===== config.mk =====
export PLATFORM = asap7
export DESIGN_NAME = adapter_axis_to_bram
export DESIGN_NICKNAME = d
export VERILOG_FILES = /design/src/rtl/adapter_pkg.sv /design/src/rtl/adapter_axis_to_bram.sv
export SDC_FILE = /design/constraint.sdc
export NUM_CORES = 1
export LEC_CHECK = 0
export CORE_ASPECT_RATIO = 1.1
export CORE_MARGIN = 2
export CORE_UTILIZATION = 50
export CORNER = BC
export DETAILED_ROUTE_END_ITERATION = 7
export DONT_BUFFER_PORTS = 1
export GPL_TIMING_DRIVEN = 0
export PLACE_DENSITY = 0.68
export SYNTH_ARGS = -nofsm -noshare
export SYNTH_HDL_FRONTEND = slang
export SYNTH_SLANG_ARGS = --single-unit
export TNS_END_PERCENT = 10

===== constraint.sdc =====
# times in ps, capacitances in fF
create_clock -name ACC_CLK -period 445 [get_ports ACC_CLK]
set_input_delay 89 -clock ACC_CLK [delete_from_list [all_inputs] [get_ports ACC_CLK]]
set_output_delay 89 -clock ACC_CLK [all_outputs]
set_load 1 [all_outputs]

===== src/rtl/adapter_pkg.sv =====
// ---------------------------------------------------------------------------
// adapter_pkg
// Shared definitions for the accelerator BRAM adapter blocks.
//   fill_state_t : encoding of the stream-to-BRAM fill FSM
//   BYTE_BITS    : bits per BRAM byte lane
//   we_width()   : number of byte write enables for a given data width, which
//                  is also the width of the all-ones write-enable pattern
// ---------------------------------------------------------------------------
package adapter_pkg;

    typedef enum logic [1:0] {
        ST_IDLE = 2'd0,
        ST_FILL = 2'd1,
        ST_DONE = 2'd2
    } fill_state_t;

    localparam int BYTE_BITS = 8;

    function automatic int we_width(input int data_width);
        return data_width / BYTE_BITS;
    endfunction

endpackage


===== src/rtl/adapter_axis_to_bram.sv =====
// ---------------------------------------------------------------------------
// adapter_axis_to_bram
// Fills the accelerator input BRAM from an AXI4-Stream. After a start pulse,
// each accepted beat is written at the next address starting from 0. The fill
// ends on tlast or when C_DATA_DEPTH words have been written, and done is then
// held until the next start.
//
// Ports
//   ACC_CLK, ARESET      clock and synchronous active-high reset
//   start                pulse, arms a fill (ignored while a fill is running)
//   CTRL_EN_INPUT_IF     adapter input mux select; stream is stalled when 0
//   s_axis_*             AXI4-Stream slave (tdata/tvalid/tlast/tready)
//   input_addr/din/we/en registered BRAM write port
//   done                 fill complete level
//   word_count           words written in the current or last fill
//   err                  sticky frame error
//
// Build option
//   ADAPTER_AXIS2BRAM_ERR_EN : when defined, err flags a frame whose tlast does
//   not coincide with the last BRAM word. When undefined, err is constant 0.
// ---------------------------------------------------------------------------
module adapter_axis_to_bram
    import adapter_pkg::*;
#(
    parameter int C_DATA_DEPTH = 16,
    parameter int C_ADDR_WIDTH = 4,
    parameter int C_DATA_WIDTH = 32
) (
    input  logic                          ACC_CLK,
    input  logic                          ARESET,
    input  logic                          start,
    input  logic                          CTRL_EN_INPUT_IF,
    input  logic [C_DATA_WIDTH-1:0]       s_axis_tdata,
    input  logic                          s_axis_tvalid,
    input  logic                          s_axis_tlast,
    output logic                          s_axis_tready,
    output logic [C_ADDR_WIDTH-1:0]       input_addr,
    output logic [C_DATA_WIDTH-1:0]       input_din,
    output logic [C_DATA_WIDTH/8-1:0]     input_we,
    output logic                          input_en,
    output logic                          done,
    output logic [C_ADDR_WIDTH:0]         word_count,
    output logic                          err
);

    localparam int WE_W = we_width(C_DATA_WIDTH);

    // Count value held while the final word of a full BRAM is being accepted.
    localparam logic [C_ADDR_WIDTH:0] COUNT_LAST = (C_ADDR_WIDTH + 1)'(C_DATA_DEPTH - 1);

    fill_state_t               state_reg;
    logic [C_ADDR_WIDTH:0]     count_reg;
    logic [C_ADDR_WIDTH-1:0]   addr_reg;
    logic [C_DATA_WIDTH-1:0]   din_reg;
    logic [WE_W-1:0]           we_reg;
    logic                      en_reg;
    logic                      done_reg;

    logic beat_accept;
    logic fill_full;

    // tready depends only on registered state and the mux select, so the
    // FSM leaves FILL one cycle after the final beat and nothing past the
    // last address can be accepted.
    assign s_axis_tready = (state_reg == ST_FILL) && CTRL_EN_INPUT_IF;
    assign beat_accept   = s_axis_tvalid && s_axis_tready;
    assign fill_full     = (count_reg == COUNT_LAST);

`ifdef ADAPTER_AXIS2BRAM_ERR_EN
    logic err_reg;
`endif

    always_ff @(posedge ACC_CLK) begin
        if (ARESET) begin
            state_reg <= ST_IDLE;
            count_reg <= '0;
            addr_reg  <= '0;
            din_reg   <= '0;
            we_reg    <= '0;
            en_reg    <= 1'b0;
            done_reg  <= 1'b0;
`ifdef ADAPTER_AXIS2BRAM_ERR_EN
            err_reg   <= 1'b0;
`endif
        end else begin
            // Write strobe lasts exactly one cycle per accepted beat.
            en_reg <= 1'b0;
            we_reg <= '0;

            case (state_reg)
                ST_IDLE, ST_DONE: begin
                    if (start) begin
                        state_reg <= ST_FILL;
                        count_reg <= '0;
                        done_reg  <= 1'b0;
`ifdef ADAPTER_AXIS2BRAM_ERR_EN
                        err_reg   <= 1'b0;
`endif
                    end
                end

                ST_FILL: begin
                    if (beat_accept) begin
                        en_reg    <= 1'b1;
                        we_reg    <= {WE_W{1'b1}};
                        addr_reg  <= count_reg[C_ADDR_WIDTH-1:0];
                        din_reg   <= s_axis_tdata;
                        count_reg <= count_reg + 1'b1;
                        if (s_axis_tlast || fill_full) begin
                            state_reg <= ST_DONE;
                            done_reg  <= 1'b1;
                        end
`ifdef ADAPTER_AXIS2BRAM_ERR_EN
                        // tlast without a full BRAM, or a full BRAM without
                        // tlast; both cases only occur on the final beat.
                        if (s_axis_tlast != fill_full) begin
                            err_reg <= 1'b1;
                        end
`endif
                    end
                end

                default: state_reg <= ST_IDLE;
            endcase
        end
    end

    assign input_addr = addr_reg;
    assign input_din  = din_reg;
    assign input_we   = we_reg;
    assign input_en   = en_reg;
    assign done       = done_reg;
    assign word_count = count_reg;

`ifdef ADAPTER_AXIS2BRAM_ERR_EN
    assign err = err_reg;
`else
    assign err = 1'b0;
`endif

endmodule

==> Word level (Yosys, flattened, before mapping) <==
Cells that the tools add are included.
{ "totals": {"register_bits": 49, "output_inout_bits": 49, "word_cells": 39} }
{ "classes": {"add_sub_neg": 1, "eq_ne": 6, "muxes": 13, "n_bitwise": 1, "reduce_logical": 11} }
{ "op_table": {"columns": ["op", "n"], "rows": [
  ["5-bit two-way mux", 2],
  ["5-bit one-hot mux with 2 select lines", 1],
  ["2-bit two-way mux", 3],
  ["3-bit AND reduction", 2],
  ["5-bit by 1-bit adder with 5-bit output (second input constant)", 1],
  ["5-bit by 4-bit == test with 1-bit output (second input constant)", 1],
  ["1-bit two-way mux", 4],
  ["4-bit two-way mux", 1],
  ["2-bit inequality test (second input constant)", 2],
  ["2-bit one-hot mux with 2 select lines", 1],
  ["4-bit AND reduction", 1],
  ["2-bit OR reduction", 2],
  ["2-bit by 1-bit == test with 1-bit output (second input constant)", 1],
  ["2-bit == test (second input constant)", 1],
  ["1-bit logical AND", 2],
  ["2-bit logical NOT", 1],
  ["2-bit by 1-bit inequality test with 1-bit output (second input constant)", 1],
  ["1-bit one-hot mux with 2 select lines", 1],
  ["2-bit AND reduction", 1],
  ["2-bit nonzero test", 1],
  ["1-bit logical OR", 1],
  ["1-bit NOT", 1]
]} }

==> Logic depth before layout (Yosys ltp) <==
Gate-level depths: netlist of run 1.
{ "logic_depth": {"depth_word": 5, "depth_mapped": 6, "mapped_depth_nobuf": 4} }

==> Least setup slack after synthesis of run 1 <==
OpenSTA, ideal clock, no wires.
{ "synth_path": {"kind": "input-to-reg", "startpoint": "input port CTRL_EN_INPUT_IF", "endpoint": "register din_reg[0] (netlist: input_din[0])", "t_arrival_ps": 193.7, "t_required_ps": 434.9, "slack_ps": 241.2, "cell_stages": 6, "path_buffers": 2, "cell_sequence": "NAND2x1 > OR3x1 > BUFx6f > BUFx6f > OR2x2 > OA211x2"} }
{ "synth_between": {"elab_chain_cells": 3} }
{ "synth_lines": {"columns": ["item", "line", "source"], "rows": [
  ["start: declaration", "adapter_axis_to_bram.sv:32", "input logic CTRL_EN_INPUT_IF,"],
  ["1-bit logical AND", "adapter_axis_to_bram.sv:65", "assign s_axis_tready = (state_reg == ST_FILL) && CTRL_EN_INPUT_IF;"],
  ["1-bit logical AND", "adapter_axis_to_bram.sv:66", "assign beat_accept = s_axis_tvalid && s_axis_tready;"],
  ["2-bit AND reduction (no source line)", null, null],
  ["end signal: assignment", "adapter_axis_to_bram.sv:107", "din_reg <= s_axis_tdata;"],
  ["end: declaration", "adapter_axis_to_bram.sv:54", "logic [C_DATA_WIDTH-1:0] din_reg;"]
]} }
Every way passes these cells.
A chain may end at the register's enable or synchronous reset.

==> Worst setup path in the final report of run 1 <==
{ "layout_path": {"startpoint": "register state_reg[0]", "endpoint": "output port s_axis_tready"} }
{ "layout_between": {"elab_chain_cells": 2} }
{ "layout_lines": {"columns": ["item", "line", "source"], "rows": [
  ["start: declaration", "adapter_axis_to_bram.sv:51", "fill_state_t state_reg;"],
  ["start signal: assignment", "adapter_axis_to_bram.sv:75", "state_reg <= ST_IDLE;"],
  ["start signal: assignment", "adapter_axis_to_bram.sv:93", "state_reg <= ST_FILL;"],
  ["start signal: assignment", "adapter_axis_to_bram.sv:110", "state_reg <= ST_DONE;"],
  ["2-bit by 1-bit == test with 1-bit output", "adapter_axis_to_bram.sv:65", null],
  ["1-bit logical AND", "adapter_axis_to_bram.sv:65", null],
  ["end: declaration", "adapter_axis_to_bram.sv:36", "output logic s_axis_tready,"]
]} }
Every way passes these cells.

==> results.py, run 1 <==
metrics = {
    "sta": {
        "max_freq_ghz": 4.51,
        "tns_ps": 0,
        "drv_slew": 0,
        "layout_setup_ws_ps": 223,
        "setup_viol_count_final": 0,
        "post-route-period-util_pct": 49.8,
        "finalCriticalPeriod_ps": 222,
        "rsz0062_at_grt": "no",
        "finalHoldViolations": 0,
        "tightest_slew_ps": 46.4,
        "skew_ps": 3.32,
        "slew_headroom_pct": 85.5,
    },
    "clocking": {
        "cts.sinks": 45,
        "cts_tree": "built",
        "clk_path_buf_depth": 2,
        "clock_latency_ps": 39,
        "cts_resized": 0,
        "cts_setup_buffers": 0,
        "clk_pin_slew_worst_paths_ps": 28,
        "h-tree-depth": 2,
        "cts-root-buf": "BUFx2",
        "cts_hold_buf": 0,
        "cts_buffers": 5,
    },
    "logic_synthesis": {
        "async_reset_ff_share_pct": 0,
        "synth_top_area_cell": "DFFHQNx1",
        "yosysTopAreaCellShare_pct": 47.1,
        "yosysMostFrequentCell": "INVx1",
        "synth_area_sq_um": 27.9,
        "avgSynthCellArea_sq_um": 0.127,
        "ys_ff_latch": 45,
        "ys_types": 23,
        "synth_area_leaders": "DFFHQNx1 (47%), OA211x2 (16%), OR2x2 (10%)",
        "yosys-top-cells-count": "INVx1 (48), DFFHQNx1 (45), OA211x2 (38)",
        "synth.yosys.seq_area_share_pct": 47.1,
        "yosysWarningCount": 1,
        "synth_ff_type": "DFFHQNx1",
        "syn_nets": 258,
        "syn_inst": 220,
    },
    "worst_setup_path": {
        "cp-end-kind": "primary output",
        "r2r_slack_ps": 271,
        "critPathArrivalTime_ps": 133,
        "required_ps": 356,
        "worstPathMaxFanout": 7,
        "cp-start-kind": "flop",
        "critPathKind": "flop to primary output",
    },
    "power": {
        "p_leak_nw": 20.2,
        "powerDensity_nw_per_um2": 8840,
        "ir_drop_mv": 1.90,
    },
    "die": {
        "io_pins": 87,
        "die_w_um": 11.1,
        "die_area_sq_um": 132,
        "initial_utilization_pct": 52.5,
        "coreArea_sq_um": 53.1,
        "row_count": 28,
        "die_h_um": 11.8,
    },
    "global_route": {
        "grt_overflow_total": 0,
        "grt_util_all_layers_pct": 5.31,
        "grt_pass1_wl_um": 869,
        "grt_pass1_vias": 1634,
        "grt_max_degree": 13,
    },
    "route": {
        "drc_errors": 0,
        "route.top_layer_used": "M5",
        "wl_m2_um": 213,
        "drtPass1Iterations": 4,
        "m4_length_um": 92,
        "drtAntennaViolNets": 0,
        "dr_total_vias": 1811,
        "drt_iter0_drc": 61,
        "m3_length_um": 231,
        "wirelength_um": 588,
        "vias_per_cell": 6.40,
        "wire_per_inst_um": 2.08,
    },
    "run": {
        "cap_violations": 0,
    },
    "layout": {
        "fill_cells": 318,
        "syn2layout_area_growth_pct": 7.85,
        "largest_reg_flops": 32,
        "drive_above_1_share_pct": 46.7,
        "final_nets": 265,
        "diodes": 0,
    },
    "placement": {
        "gp_congestion": 0.530,
        "pre_cts_slack_ps": 233,
        "port_buffers": 0,
        "dp_hpwl_um": 479,
    },
    "worst_hold_path": {
        "hp-class": "flop to flop",
    },
    "status": {
        "status": "finished clean",
    },
}
## per-layer routing
layer / vias to the layer above / GRT usage (%)
M7: - / 0
M5: 0 / 2.44
M1: 711 / -
M4: 49 / 3.97
M2: 900 / 10.8
M6: 0 / 0
M3: 151 / 9.17
## worst max-delay path: stages, from the launching register on
cell      delay (ps)
DFFHQNx1          40
BUFx4f            19
INVx2             12
AND3x1            21
## report_power, final
group	switching (mW)	total, mW	internal (mW)	leakage (nW)
registers	0.00313	0.165	0.162	7.38
clock network	0.0456	0.0691	0.0235	0.348
logic	0.0166	0.0318	0.0152	12.4
total	0.0653	0.266	0.200	20.2
## cells by family (layout without fill, tap and decap cells)
logic type	after synthesis	count (layout)	share of synthesized area (%)
AOI/OAI and AO/OA	54	54	22.6
other	1	1	0.157
buffers and inverters	68	75	13.7
and+or+nand+nor	52	52	16.5
DFF	45	45	47.1
## stage by stage
| step | hold WS (ps) | instances | cell area (sq um) | power, mW | utilization [%] |
|---|---|---|---|---|---|
| 2_1_floorplan | 35.2 | 220 | 27.9 | 0.199 | - |
| 3_5_place_dp | 36.4 | 276 | 29.5 | 0.203 | 55.6 |
| 3_3_place_gp | 36.4 | 276 | 29.5 | 0.203 | 55.6 |
| 6_report | 37.2 | 283 | 30.1 | 0.266 | 56.6 |
| 5_1_grt | 36.7 | 283 | 30.1 | 0.274 | 56.6 |
| 4_1_cts | 37.5 | 283 | 30.1 | 0.268 | 56.6 |
## cells in the final DEF (no fill, tap or decap), types with 3 or more instances in the layout
master    instances
AND3x1            4
AOI21x1           4
BUFx2            19
BUFx6f            3
DFFHQNx1         45
INVx1            48
NAND2x1           7
OA211x2          38
OA21x2            5
OAI21x1           3
OR2x2            33
OR3x1             3
## layout make-up
type                            count  area, sq um  share of cell area [%]
Tie cell                            1       0.0437                   0.145
Sequential cell                    45         13.1                    43.6
Inverter                           50         2.22                    7.37
Clock buffer                        7        0.554                    1.84
Tap cell                           56         1.63                    5.43
Buffer                             18         1.59                    5.29
Multi-Input combinational cell    106         10.9                    36.3
## path summary, 6_finish.rpt
check	endpoint	cells after the start	from
min	done	1	done
max reg2reg	input_din[0]	6	state_reg[1]
min reg2reg	done	1	done
max	s_axis_tready	3	state_reg[0]
No activity file was read; power rests on OpenSTA's default activity.
==> inputs of run 2 (changes only) <==
- ABC_AREA: not set -> 1
- clock period: 445 -> 223 ps (I/O delays scaled with it)
==> results.py, run 2 <==
metrics = {
    "status": {
        "status": "finished clean",
    },
    "route": {
        "dr_total_vias": 1970,
        "m3_length_um": 277,
        "drc_errors": 0,
        "drtPass1Iterations": 3,
        "drtAntennaViolNets": 0,
        "vias_per_cell": 6.16,
        "wire_per_inst_um": 2.04,
        "m4_length_um": 92,
        "wirelength_um": 653,
        "drt_iter0_drc": 11,
        "wl_m2_um": 210,
        "route.top_layer_used": "M5",
    },
    "logic_synthesis": {
        "synth_simple_gate_area_share_pct": 11.2,
        "ys_ff_latch": 45,
        "synth_comb_area_leader": "compound AO/OA/AOI/OAI gates",
        "syn_inst": 245,
        "yosysTopAreaCellShare_pct": 41.2,
        "yosys-top-cells-count": "INVx1 (54), AOI21x1 (45), DFFHQNx1 (45)",
        "syn_nets": 283,
        "yosysMostFrequentCell": "INVx1",
        "synth_top_area_cell": "DFFHQNx1",
        "synth_area_leaders": "DFFHQNx1 (41%), AOI21x1 (16%), OAI21x1 (13%)",
        "avgSynthCellArea_sq_um": 0.130,
        "synth_ff_type": "DFFHQNx1",
        "synth.yosys.seq_area_share_pct": 41.2,
        "synthXorXnorAreaFrac_pct": 0.503,
        "yosysWarningCount": 1,
        "synth_compound_area_share_pct": 33.5,
        "async_reset_ff_share_pct": 0,
        "synth_area_sq_um": 31.9,
        "ys_types": 24,
        "yosys.area_share.adder_pct": 0,
    },
    "worst_setup_path": {
        "crit_buf_inv": 2,
        "slowest_delay_ps": 54,
        "cpLargestDelayFamily": "simple AND/OR/NAND/NOR gates",
        "worstPathMaxFanout": 10,
        "worst-r2r-cell-count": 7,
        "required_ps": 251,
        "critPathKind": "flop to flop",
        "critPathArrivalTime_ps": 217,
        "critical_path.slowest_cell": "DFFHQNx1",
        "cp_num_cells": 7,
        "cp-start-kind": "flop",
        "cp-end-kind": "flop",
        "cp_cell_sequence": "INVx2, NAND2x2, NOR2x2, NAND2x2, BUFx6f, NOR2x2, AOI211x1",
        "crit_start": "state_reg[0]",
        "r2r_slack_ps": 34,
        "r2r_end": "input_addr[1]",
        "regToRegStartpoint": "state_reg[0]",
    },
    "sta": {
        "drv_slew": 0,
        "tns_ps": 0,
        "tightest_slew_ps": 66.4,
        "post-route-period-util_pct": 84.8,
        "finalHoldViolations": 0,
        "slew_headroom_pct": 79.3,
        "setup_viol_count_final": 0,
        "skew_ps": 3.55,
        "finalCriticalPeriod_ps": 189,
        "max_freq_ghz": 5.29,
        "rsz0062_at_grt": "no",
        "layout_setup_ws_ps": 34.0,
    },
    "placement": {
        "pre_cts_slack_ps": 36.5,
        "port_buffers": 0,
        "dp_hpwl_um": 536,
        "gp_congestion": 0.538,
        "dp.cells": 305,
    },
    "clocking": {
        "cts.sinks": 45,
        "cts_setup_buffers": 0,
        "clk_path_buf_depth": 2,
        "clock_latency_ps": 40,
        "cts_buffers": 5,
        "cts_tree": "built",
        "cts-root-buf": "BUFx2",
        "h-tree-depth": 2,
        "clk_pin_slew_worst_paths_ps": 30,
    },
    "die": {
        "die_w_um": 11.6,
        "die_area_sq_um": 144,
        "die_h_um": 12.4,
        "coreArea_sq_um": 60.8,
        "row_count": 30,
        "io_pins": 87,
        "initial_utilization_pct": 52.4,
    },
    "worst_hold_path": {
        "min_delay_path_depth": 2,
        "hold_path.startpoint": "s_axis_tdata[30]",
        "hp-class": "input pin to flop",
        "hold_end": "input_din[30]",
    },
    "layout": {
        "ff_latch_area_sq_um": 13.1,
        "diodes": 0,
        "largest_reg_flops": 32,
        "final_util_pct": 57.1,
        "syn2layout_area_growth_pct": 9.06,
        "drive_above_1_share_pct": 17.3,
        "final_cell_mix": "INVx1 (54), AOI21x1 (45), DFFHQNx1 (45)",
        "final_nets": 297,
        "layout_commonest_cell": "INVx1",
        "multi_input_area_sq_um": 14.4,
        "stdcell_count": 320,
        "fill_cells": 360,
    },
    "global_route": {
        "grt_util_all_layers_pct": 5.61,
        "grt_overflow_total": 0,
        "grt_pass1_wl_um": 1020,
        "grt_pass1_vias": 1917,
        "grt_max_degree": 14,
    },
    "power": {
        "ir_drop_mv": 3.27,
        "powerDensity_nw_per_um2": 16400,
        "p_leak_nw": 18.1,
        "total_power_mw": 0.570,
    },
    "run": {
        "cap_violations": 0,
    },
}
[run 2: area by class of cell]
class | count | area share [%]
buffer | 19 | 5.20
clock buffer | 7 | 1.59
clock inverter | 1 | 0.210
inverter | 56 | 7.13
multi-input combinational | 124 | 41.5
sequential | 45 | 37.8
tap | 60 | 5.04
tie | 1 | 0.126
timing repair buffer | 7 | 1.47
[run 2: what timing repair did]
action / in CTS / in global routing
resized for setup: 0 / 0
hold endpoints to repair: 0 / 7
hold buffers: 0 / 7
[run 2: logic make-up (layout without fill, tap and decap cells)]
logic type / count (synthesis) / count (layout)
buf+inv: 75 / 90
other cells: 1 / 1
flops: 45 / 45
xor+xnor: 1 / 1
simple gates: 34 / 34
compound gates: 89 / 89
[run 2: worst reg2reg max path, stage delays in order, from the launching register on]
cell and delay (ps):
DFFHQNx1 54, INVx2 14, NAND2x2 19, NOR2x2 17, NAND2x2 24, BUFx6f 28, NOR2x2 9, AOI211x1 11
[run 2: stage by stage]
| stage | area, sq um | hold WS [ps] |
|---|---|---|
| 3_5_place_dp | 33.6 | 36.1 |
| 4_1_cts | 34.2 | 1.15 |
| 5_1_grt | 34.7 | 0.0134 |
| 3_3_place_gp | 33.6 | 35.8 |
| 6_report | 34.7 | 1.94 |
| 2_1_floorplan | 31.9 | 35.1 |
[run 2: per-layer routing]
layer,global-route usage (%),vias to the layer above
M1,-,785
M2,9.80,997
M3,9.94,128
M4,4.93,60
M5,3.30,0
M6,0,0
M7,0,-
[run 2: power breakdown]
group / total (mW) / internal, mW / leakage [nW] / switching [mW]
clock: 0.149 / 0.0496 / 0.397 / 0.0996
combinational: 0.0857 / 0.0295 / 10.4 / 0.0562
sequential: 0.336 / 0.324 / 7.38 / 0.0118
[run 2: worst max path at each step]
stage / end / slack [ps]
5_1_grt: input_addr[2] / 26
6_report: input_addr[1] / 34
4_1_cts: input_addr[1] / 33
3_5_place_dp: input_din[6] / 36
3_3_place_gp: input_din[6] / 37
2_1_floorplan: input_din[6] / 52
==> inputs of run 3 (changes only) <==
- clock period: 223 -> 180 ps (I/O delays scaled with it)
==> results.py, run 3 (synthesized netlist as in run 2, its figures left out) <==
metrics = {
    "status": {
        "status": "finished clean",
    },
    "die": {
        "coreArea_sq_um": 60.8,
        "initial_utilization_pct": 52.4,
        "die_w_um": 11.6,
        "io_pins": 87,
        "die_area_sq_um": 144,
        "row_count": 30,
        "die_h_um": 12.4,
    },
    "run": {
        "cap_violations": 0,
    },
    "clocking": {
        "clk_pin_slew_worst_paths_ps": 31,
        "cts-root-buf": "BUFx2",
        "clock_latency_ps": 40,
        "cts_tree": "built",
        "cts_buffers": 5,
        "cts.sinks": 45,
        "h-tree-depth": 2,
        "clk_path_buf_depth": 2,
    },
    "global_route": {
        "m4_usage_pct": 4.02,
        "grt_pass1_wl_um": 1090,
        "grt_overflow_total": 0,
        "grt_pass1_vias": 2108,
        "top_usage_layer": "M3",
        "grt_use_m3_pct": 11.5,
        "grt_max_degree": 14,
        "grt.m2_usage_pct": 10.8,
        "grt_util_all_layers_pct": 5.94,
    },
    "placement": {
        "pre_cts_slack_ps": -6.51,
        "port_buffers": 0,
        "dp_hpwl_um": 536,
        "gp_congestion": 0.538,
        "dp.cells": 305,
    },
    "sta": {
        "drv_slew": 0,
        "finalCriticalPeriod_ps": 172,
        "slew_headroom_pct": 80.0,
        "holdWs_ps": 5.60,
        "post-route-period-util_pct": 95.7,
        "finalHoldViolations": 0,
        "rsz0062_at_grt": "no",
        "layout_setup_ws_ps": 7.74,
        "max_freq_ghz": 5.81,
        "skew_ps": 3.81,
        "setup_viol_count_final": 0,
        "tightest_slew_ps": 64.0,
    },
    "route": {
        "vias_per_cell": 5.99,
        "dr_total_vias": 2095,
        "wirelength_um": 688,
        "drt_iter0_drc": 15,
        "drc_errors": 0,
        "wire_per_inst_um": 1.97,
        "drtPass1Iterations": 4,
        "drtAntennaViolNets": 0,
    },
    "power": {
        "powerDensity_nw_per_um2": 19600,
        "swShare_pct": 29.5,
        "p_switching_mw": 0.215,
        "p_int_mw": 0.513,
        "ir_drop_mv": 4.09,
        "p_leak_nw": 19.9,
        "clkPwrFrac_pct": 25.3,
        "combPwrFrac_pct": 17.6,
        "seq_power_share_pct": 57.1,
    },
    "worst_setup_path": {
        "worst-r2r-cell-count": 6,
        "cp-start-kind": "flop",
        "critical_path.slowest_cell": "DFFHQNx2",
        "regToRegStartpoint": "state_reg[0]",
        "worstPathMaxFanout": 8,
        "slowest_delay_ps": 50,
        "r2r_end": "word_count[1]",
        "cp_cell_sequence": "BUFx6f, NAND2x1, NAND2x1, INVx1, NAND2x1, AOI21x1",
        "critPathKind": "flop to flop",
        "cpMostUsedCell": "NAND2x1",
        "cpLargestDelayFamily": "simple AND/OR/NAND/NOR gates",
        "crit_buf_inv": 2,
        "r2r_slack_ps": 8,
        "required_ps": 208,
        "cp-end-kind": "flop",
        "critPathArrivalTime_ps": 201,
    },
    "layout": {
        "layout_commonest_cell": "INVx1",
        "stdcell_count": 350,
        "final_nets": 327,
        "multi_input_area_sq_um": 14.5,
        "syn2layout_area_growth_pct": 16.4,
        "largest_reg_flops": 32,
        "final_cell_mix": "INVx1 (54), BUFx2 (47), AOI21x1 (45)",
        "ff_latch_area_sq_um": 13.2,
        "fill_cells": 343,
        "diodes": 0,
        "drive_above_1_share_pct": 26.2,
    },
    "worst_hold_path": {
        "hp-class": "input pin to flop",
        "hold_path.startpoint": "s_axis_tdata[29]",
        "hold_end": "input_din[29]",
        "min_delay_path_depth": 3,
    },
}
==> run 3: changes by cell type in the layout (fill, tap and decap cells not counted) <==
cell | previous run | this run
BUFx3 | 3 | 6
BUFx6f | 4 | 5
DFFHQNx2 | 0 | 2
NAND2x1 | 14 | 15
BUFx2 | 22 | 47
DFFHQNx1 | 45 | 43
==> run 3: routing by layer <==
layer	wire length [um]	part of all wire, %
M3	318	46
M7	0	0
M5	61	8.9
M6	0	0
M2	226	33
M4	82	12
==> run 3: timing repair <==
| item | CTS | global route |
|---|---|---|
| pin swaps | 1 | 3 |
| hold endpoints to repair | 32 | 0 |
| gates resized for setup | 2 | 0 |
| setup buffers | 2 | 2 |
| cloned | 1 | 0 |
| hold buffers | 32 | 0 |
| setup endpoints to repair | 35 | 25 |
==> run 3: area by class of cell <==
type | instances | area share (%)
flip-flops and latches | 45 | 35.5
repair buffers | 36 | 7.39
multi-input cells | 125 | 39.1
well taps | 60 | 4.72
inverters | 56 | 6.68
plain buffers | 19 | 4.87
tie cells | 1 | 0.118
clock inverters | 1 | 0.197
clock buffers | 7 | 1.49
==> run 3: worst max path at each step <==
stage,endpoint,slack [ps],start,cells after the start
floorplan,input_din[6],9,state_reg[0],7
global placement,input_din[6],-6,state_reg[0],7
detailed placement,input_din[6],-7,state_reg[0],7
CTS,input_addr[1],2,state_reg[1],6
global route,word_count[1],0.7,state_reg[0],6
finish,word_count[1],8,state_reg[0],6
==> run 3: metrics by stage <==
| stage | total power [mW] | instance area, sq um | TNS, ps | util, % |
|---|---|---|---|---|
| finish | 0.729 | 37.1 | 0 | 61.0 |
| global route | 0.750 | 37.1 | 0 | 61.0 |
| CTS | 0.731 | 36.9 | 0 | 60.7 |
| detailed placement | 0.535 | 33.6 | -125 | 55.3 |
| global placement | 0.534 | 33.6 | -114 | 55.3 |
| floorplan | 0.523 | 31.9 | 0 | - |
==> run 3: worst reg2reg max path: cells and delay by family (launching register included) <==
family | cells | stage delay [ps]
AO/OA/AOI/OAI | 1 | 10
buffers and inverters | 2 | 42
flip-flops | 1 | 50
AND/OR/NAND/NOR | 3 | 59
==> run 3: power by group through the flow <==
stage	Combinational, mW	Clock, mW	Sequential (mW)
floorplan	0.0933	0	0.429
global placement	0.104	0	0.431
detailed placement	0.104	0	0.431
CTS	0.127	0.188	0.416
global route	0.136	0.197	0.417
finish	0.128	0.185	0.416
